$ cat src/rtl/matrix_loader.sv
// matrix_loader: frames a byte stream (one {row,col} header beat followed by row*col
// payload beats) for the spiral block. Latches row/col for the whole frame and
// forwards payload through a 2-entry FIFO with valid/ready handshakes.
module matrix_loader #(
  parameter int unsigned DATA_WIDTH = 8,
  parameter int unsigned R_WIDTH    = 3,
  parameter int unsigned C_WIDTH    = 3
) (
  input  logic                  clk,
  input  logic                  rstn,
  input  logic [DATA_WIDTH-1:0] in_data,
  input  logic                  in_valid,
  output logic                  in_rdy,
  output logic [R_WIDTH-1:0]    row,
  output logic [C_WIDTH-1:0]    col,
  output logic [DATA_WIDTH-1:0] out_data,
  output logic                  out_valid,
  input  logic                  out_rdy,
  output logic                  out_last,
  output logic                  hdr_err,
  output logic                  frame_done,
  output logic                  busy
);

  localparam int unsigned CntW = R_WIDTH + C_WIDTH;

  typedef enum logic [1:0] {StHdr, StPayload, StDrain} state_e;

  state_e                state_q, state_d;
  logic [DATA_WIDTH-1:0] mem_q [2];
  logic                  wr_ptr_q, rd_ptr_q;
  logic [1:0]            count_q;
  logic [CntW-1:0]       in_cnt_q, out_cnt_q;
  logic [R_WIDTH-1:0]    row_q;
  logic [C_WIDTH-1:0]    col_q;
  logic                  hdr_err_q, frame_done_q;

  logic [R_WIDTH-1:0]    hdr_row;
  logic [C_WIDTH-1:0]    hdr_col;
  logic                  hdr_ok, hdr_acc, push, pop, last_pop;
  logic [CntW-1:0]       frame_len;

  assign hdr_row   = in_data[R_WIDTH+C_WIDTH-1:C_WIDTH];
  assign hdr_col   = in_data[C_WIDTH-1:0];
  assign hdr_ok    = (hdr_row != '0) && (hdr_col != '0);
  assign frame_len = CntW'(hdr_row) * CntW'(hdr_col);

  // in_rdy depends only on registered state, never on in_valid.
  assign in_rdy = (state_q == StHdr) ||
                  ((state_q == StPayload) && (count_q != 2'd2) && (in_cnt_q != '0));

  assign hdr_acc  = in_valid && in_rdy && (state_q == StHdr);
  assign push     = in_valid && in_rdy && (state_q == StPayload);
  assign out_valid = (count_q != 2'd0);
  assign out_data = mem_q[rd_ptr_q];
  assign pop      = out_valid && out_rdy;
  assign last_pop = pop && (out_cnt_q == CntW'(1));
  assign out_last = out_valid && (out_cnt_q == CntW'(1));

  assign row        = row_q;
  assign col        = col_q;
  assign hdr_err    = hdr_err_q;
  assign frame_done = frame_done_q;
  assign busy       = (state_q != StHdr);

  // Next-state: header -> payload -> drain, back to header on the final output handshake.
  always_comb begin
    state_d = state_q;
    case (state_q)
      StHdr:     if (hdr_acc && hdr_ok) state_d = StPayload;
      StPayload: if (push && (in_cnt_q == CntW'(1))) state_d = StDrain;
      StDrain:   state_d = StDrain;
      default:   state_d = StHdr;
    endcase
    if (last_pop) state_d = StHdr;
  end

  // State register.
  always_ff @(posedge clk or negedge rstn) begin
    if (!rstn) state_q <= StHdr;
    else       state_q <= state_d;
  end

  // Header latch, frame counters and status pulses.
  always_ff @(posedge clk or negedge rstn) begin
    if (!rstn) begin
      row_q        <= '0;
      col_q        <= '0;
      in_cnt_q     <= '0;
      out_cnt_q    <= '0;
      hdr_err_q    <= 1'b0;
      frame_done_q <= 1'b0;
    end else begin
      hdr_err_q    <= hdr_acc && !hdr_ok;
      frame_done_q <= last_pop;
      if (hdr_acc && hdr_ok) begin
        row_q     <= hdr_row;
        col_q     <= hdr_col;
        in_cnt_q  <= frame_len;
        out_cnt_q <= frame_len;
      end else begin
        if (push) in_cnt_q  <= in_cnt_q - CntW'(1);
        if (pop)  out_cnt_q <= out_cnt_q - CntW'(1);
      end
    end
  end

  // Two-entry payload FIFO; push and pop at count 1 leave the count unchanged.
  always_ff @(posedge clk or negedge rstn) begin
    if (!rstn) begin
      mem_q[0] <= '0;
      mem_q[1] <= '0;
      wr_ptr_q <= 1'b0;
      rd_ptr_q <= 1'b0;
      count_q  <= 2'd0;
    end else begin
      if (push) begin
        mem_q[wr_ptr_q] <= in_data;
        wr_ptr_q        <= ~wr_ptr_q;
      end
      if (pop) rd_ptr_q <= ~rd_ptr_q;
      case ({push, pop})
        2'b10:   count_q <= count_q + 2'd1;
        2'b01:   count_q <= count_q - 2'd1;
        default: count_q <= count_q;
      endcase
    end
  end

endmodule

$ cat config.mk
export PLATFORM = asap7
export DESIGN_NAME = matrix_loader
export DESIGN_NICKNAME = d
export VERILOG_FILES = /design/src/rtl/matrix_loader.sv
export SDC_FILE = /design/constraint.sdc
export NUM_CORES = 1
export LEC_CHECK = 0
export BUFFER_PORTS_ARGS = -buffer_cell BUFx2_ASAP7_75t_R
export CAP_MARGIN = 10
export CORE_MARGIN = 2
export CORE_UTILIZATION = 52
export CORNER = BC
export CTS_CLUSTER_DIAMETER = 30
export DETAILED_ROUTE_END_ITERATION = 8
export GPL_ROUTABILITY_DRIVEN = 0
export GPL_TIMING_DRIVEN = 1
export PLACE_DENSITY_LB_ADDON = 0.2
export SETUP_SLACK_MARGIN = 15.0
export SLEW_MARGIN = 20
export SYNTH_ARGS = -nofsm -noshare
export SYNTH_HDL_FRONTEND = slang
export SYNTH_SLANG_ARGS = --single-unit
$ cat constraint.sdc
# times in ps, capacitances in fF
create_clock -name clk -period 450 [get_ports clk]
set_input_delay 90 -clock clk [delete_from_list [all_inputs] [get_ports clk]]
set_output_delay 90 -clock clk [all_outputs]
set_load 5 [all_outputs]
==> results.toml, run 1 <==
[synth]
synthArstFlopShare = 1.00
synth.distinct_cells = 39
synth_common_cells = "DFFASRHQNx1 (42), INVx1 (35), AO21x1 (31)"
synth_area_leaders = "DFFASRHQNx1 (43%), AO21x1 (7.3%), AND3x1 (6.1%)"
ys_warn_count = 1
synth_top_cell_area_share = 0.428
postSynthRegisterBits = 42
synthFlopType = "DFFASRHQNx1"
syn_area_um2 = 37.2
synth.yosys.seq_area_share = 0.428
yosysTopAreaCell = "DFFASRHQNx1"
synthCells = 269
yosysMostFrequentCell = "DFFASRHQNx1"
syn_area_per_cell_um2 = 0.138

[timing]
final_hold_viol_count = 0
hold_ws_ps = 39.1
worst_pin_slew_ps = 143
setup_viol = 0
setup_tns_ps = 0
fmax_ghz = 3.36
fin_ws_ps = 152
finalClockSkew_ps = 4.22
slew_violations = 0
period_needed_ps = 298
fin_crit_sh = 0.662
relSlewSlack = 0.554
rsz0062_at_grt = "false"

[drt]
via_count = 2422
drcViolationCount = 0
post_drt_wl_per_cell_um = 1.71
drtIter0Drc = 91
vias_per_cell = 6.23
dr.pass1.iters = 2
drtAntennaViolNets = 0
wl_um = 666

[die]
die_area_um2 = 155
die_w_um = 12.5
dieHeight_um = 12.5
start_util = 0.548
rows = 30
pin_count = 32
core_area_um2 = 67.8

[power]
leakagePower_nw = 20.9
power_switching_mw = 0.339
pwr-share-comb = 0.528
seq_power_share = 0.368
switching_share = 0.406
power_frac_clock = 0.104
p_int_mw = 0.495
powerDensity_nw_per_um2 = 20000
peakVddDrop_v = 0.00311

[critical_path]
r2r_slack_ps = 233
regToRegStartpoint = "in_cnt_q[2]"
rr_endpoint = "mem_q[8]"
rr_worst_depth = 5
critPathLaunch = "in_cnt_q[2]"
critPathKind = "flop to output port"
startpoint_type = "flop"
cp-end-kind = "output port"
max_stage_delay_ps = 57
crit_chain = "AND5x1 -> NAND2x1 -> OA21x2 -> OA21x2 -> BUFx2"
crit_path_end = "in_rdy"
cp_max_fo = 7
arrival_ps = 208
cpMostUsedCell = "OA21x2"
cp_data_required_time_ps = 360
slowest_stage = "DFFASRHQNx1"

[grt]
grt_pass1_vias = 2333
grt-ovfl-total = 0
grt_pass1_wl_mm = 1.12
grt_usage = 0.0544
grt_max_degree = 43

[worst_hold_path]
hp-class = "flop to flop"

[cells_and_area]
final_area_um2 = 41.8
diodes = 0
multiInputGateArea_um2 = 17.7
final_nets = 341
drive_gt1_frac = 0.298
synthToLayoutAreaGrowth_pct = 12.5
ff_latch_area_um2 = 15.9
layout.cells.non_filler = 389
fillers = 418

[place]
dp_cells = 381
place_ws_ps = 188
placed_area_um2 = 41.0
dpl.hpwl_um = 502
numPortBuffers = 31

[cts]
cts_setup_buffers = 0
cts_buffers = 5
insertion_delay_ps = 40
cts_tree = "built"
cts_root_buffer = "BUFx2"
clock_path_buffers = 2
clkSinkCount = 42
clk_pin_slew_ps = 26
cts_hold_buffers = 0
h-tree-depth = 2
cts_resized = 0

[run_status]
status = "completed"

[flow_run]
drv_cap = 0
## cells by family (layout without fill, tap and decap cells)
family	count (synthesis)	in the layout	synth area share
AOI/OAI and AO/OA	64	64	0.180
and+or+nand+nor	91	91	0.226
adders and majority gates	2	2	0.00902
buffers and inverters	55	74	0.0949
xor gates and xnor gates	14	14	0.0604
DFF	42	42	0.428
other	1	42	0.00118
## layout by cell type (no fill, tap or decap), types with 9 or more instances in the layout
cell / instances
AND3x1: 26
BUFx2: 37
AO21x1: 31
TIEHIx1: 42
INVx1: 35
NOR2x1: 9
XNOR2x2: 12
NAND2x1: 23
DFFASRHQNx1: 42
AND2x2: 13
OA21x2: 12
## power by group through the flow
stage	logic [mW]	clock network, mW	registers [mW]
after floorplan	0.418	0	0.277
after global placement	0.440	0	0.310
after detailed placement	0.443	0	0.312
after CTS	0.444	0.0879	0.308
after global routing	0.461	0.0926	0.314
final	0.440	0.0870	0.307
## routing by layer
| layer | GRT usage | part of all wire | wire [µm] |
|---|---|---|---|
| M7 | 0 | 0 | 0 |
| M4 | 0.0191 | 0.083 | 55 |
| M6 | 0 | 0 | 0 |
| M2 | 0.121 | 0.39 | 262 |
| M5 | 0.0142 | 0.033 | 22 |
| M3 | 0.110 | 0.49 | 326 |
## area by class of cell
| type | count | share of cell area |
|---|---|---|
| Multi-Input combinational cell | 171 | 0.423 |
| Sequential cell | 42 | 0.381 |
| Timing Repair Buffer | 31 | 0.0540 |
| Tie cell | 42 | 0.0439 |
| Tap cell | 60 | 0.0418 |
| Inverter | 35 | 0.0366 |
| Clock buffer | 8 | 0.0202 |
## worst max-delay path, delay by kind of cell, from the launching register on
family,cells,cell delay (ps)
DFF,1,57
and+or+nand+nor,2,56
AOI/OAI and AO/OA,2,35
buffers and inverters,1,19
## state kept, by name (all words and copies together), names as in the netlist, 2 cells and up
signal / cells
in_cnt_q: 6
row: 3
count_q: 2
mem_q: 16
out_cnt_q: 6
state_q: 2
col: 3
## worst min path at each step
stage,from,endpoint,slack (ps),depth (start not counted)
CTS,in_cnt_q[5],in_cnt_q[5],39,1
detailed placement,in_cnt_q[5],in_cnt_q[5],39,1
floorplan,in_cnt_q[5],in_cnt_q[5],36,1
global placement,in_cnt_q[5],in_cnt_q[5],38,1
global route,in_cnt_q[5],in_cnt_q[5],40,1
finish,in_cnt_q[5],in_cnt_q[5],39,1
## through the flow
stage               total power [mW]   util
finish                         0.835  0.617
global route                   0.867  0.617
CTS                            0.840  0.617
detailed placement             0.754  0.605
global placement               0.749  0.605
floorplan                      0.695      -
(Power assumes the default switching activity.)
==> run 2, diff against run 1 <==
- clock period: 450 -> 240 ps (I/O delays scaled with it)
==> results.toml, run 2 (synthesis results as in run 1) <==
[run_status]
status = "completed"

[worst_hold_path]
hp-start = "in_data[7]"
holdPathEnd = "mem_q[7]"
hp-class = "input pin to flop"
whs_path_depth = 2

[cells_and_area]
multiInputGateArea_um2 = 17.9
diodes = 0
ff_latch_area_um2 = 15.9
drive_gt1_frac = 0.340
largest-register = "mem_q"
largest_reg_flops = 16
reg_top3 = "mem_q x16, in_cnt_q x6, out_cnt_q x6"
synthToLayoutAreaGrowth_pct = 17.4
fin_util = 0.644
fillers = 369
final_cell_mix = "DFFASRHQNx1 (42), TIEHIx1 (42), BUFx2 (36), INVx1 (35), AO21x1 (31)"
final_nets = 359

[drt]
routed.top_layer = "M5"
wl_um = 671
wl_m2_um = 269
via_count = 2562
vias_per_cell = 6.29
drtIter0Drc = 57
post_drt_wl_per_cell_um = 1.65
drtAntennaViolNets = 0
m3WireLength_um = 315
dr.pass1.iters = 4
drcViolationCount = 0
dr_wl_m4_um = 64

[timing]
relSlewSlack = 0.540
worst_pin_slew_ps = 147
fmax_ghz = 4.44
rsz0062_at_grt = "true"
fin_ws_ps = 14.7
period_needed_ps = 225
fin_crit_sh = 0.939
finalClockSkew_ps = 4.34
setup_viol = 0
slew_violations = 0
final_hold_viol_count = 0
setup_tns_ps = 0
hold_ws_ps = 17.3

[cts]
h-tree-depth = 2
clk_pin_slew_ps = 31
insertion_delay_ps = 41
clkSinkCount = 42
cts_tree = "built"
clock_path_buffers = 2
cts_root_buffer = "BUFx2"
cts_buffers = 5
cts_hold_buffers = 0

[power]
power_switching_mw = 0.666
power_frac_clock = 0.095
switching_share = 0.406
seq_power_share = 0.315
powerDensity_nw_per_um2 = 37600
p_int_mw = 0.974
leakagePower_nw = 22.7
peakVddDrop_v = 0.00705
pwr-share-comb = 0.590

[critical_path]
cp_max_fo = 2
regToRegStartpoint = "state_q[1]"
arrival_ps = 177
rr_worst_depth = 5
r2r_slack_ps = 30
startpoint_type = "flop"
cp_data_required_time_ps = 192
cp-end-kind = "output port"
critPathKind = "flop to output port"
rr_endpoint = "mem_q[13]"

[die]
core_area_um2 = 67.8
rows = 30
pin_count = 32
die_area_um2 = 155
start_util = 0.548
dieHeight_um = 12.5
die_w_um = 12.5

[flow_run]
drv_cap = 0

[grt]
grt_pass1_wl_mm = 1.13
grt_max_degree = 43
grt-ovfl-total = 0
grt_pass1_vias = 2383
grt_usage = 0.0552

[place]
numPortBuffers = 31
dpl.hpwl_um = 494
place_ws_ps = 30.2
==> run 2: changes by cell type in the layout (fill, tap and decap cells not counted), sizes merged <==
cell / before / now
BUF: 39 / 56
INV: 35 / 36
==> run 2: metal layers <==
layer,up-vias,global-route usage
M5,0,0.0134
M2,1401,0.128
M3,146,0.108
M7,-,0
M6,0,0
M4,20,0.0191
M1,995,-
==> run 2: worst max path at each step <==
stage	start	to	slack, ps
after floorplan	state_q[1]	mem_q[5]	46
after global routing	in_cnt_q[1]	in_rdy	9
final	in_cnt_q[1]	in_rdy	15
after CTS	in_cnt_q[3]	in_rdy	14
after global placement	in_data[3]	in_cnt_q[2]	31
after detailed placement	in_data[1]	in_cnt_q[2]	30
==> run 2: layout make-up <==
| class | instances | share of cell area |
|---|---|---|
| Sequential cell | 42 | 0.365 |
| Timing Repair Buffer | 49 | 0.0895 |
| Clock buffer | 7 | 0.0154 |
| Tie cell | 42 | 0.0421 |
| Inverter | 35 | 0.0351 |
| Clock inverter | 1 | 0.00234 |
| Tap cell | 60 | 0.0401 |
| Multi-Input combinational cell | 171 | 0.411 |
==> run 2: power groups by stage <==
stage	clock network, mW	registers [mW]	logic (mW)
after floorplan	0	0.520	0.783
final	0.156	0.516	0.968
after CTS	0.157	0.516	0.967
after global placement	0	0.538	0.890
after detailed placement	0	0.540	0.895
after global routing	0.165	0.523	1.01
==> run 2: critical path: stages, from the launching register on <==
cell         delay, ps
DFFASRHQNx1         49
AND5x2              35
NAND2x2              7
OA21x2              14
OA21x2              17
BUFx6f              14
==> run 2: per-stage QoR <==
step	power (mW)	instance area (µm²)	instances
6_report	1.64	43.6	407
5_1_grt	1.70	43.6	407
4_1_cts	1.64	43.5	406
3_5_place_dp	1.44	41.6	388
3_3_place_gp	1.43	41.6	388
2_1_floorplan	1.30	39.0	310
==> run 2: what timing repair did <==
action / CTS / global route
setup buffers: 10 / 1
endpoints found under the setup margin: 2 / 1
gates resized for setup: 4 / 1
pin swaps: 2 / 2
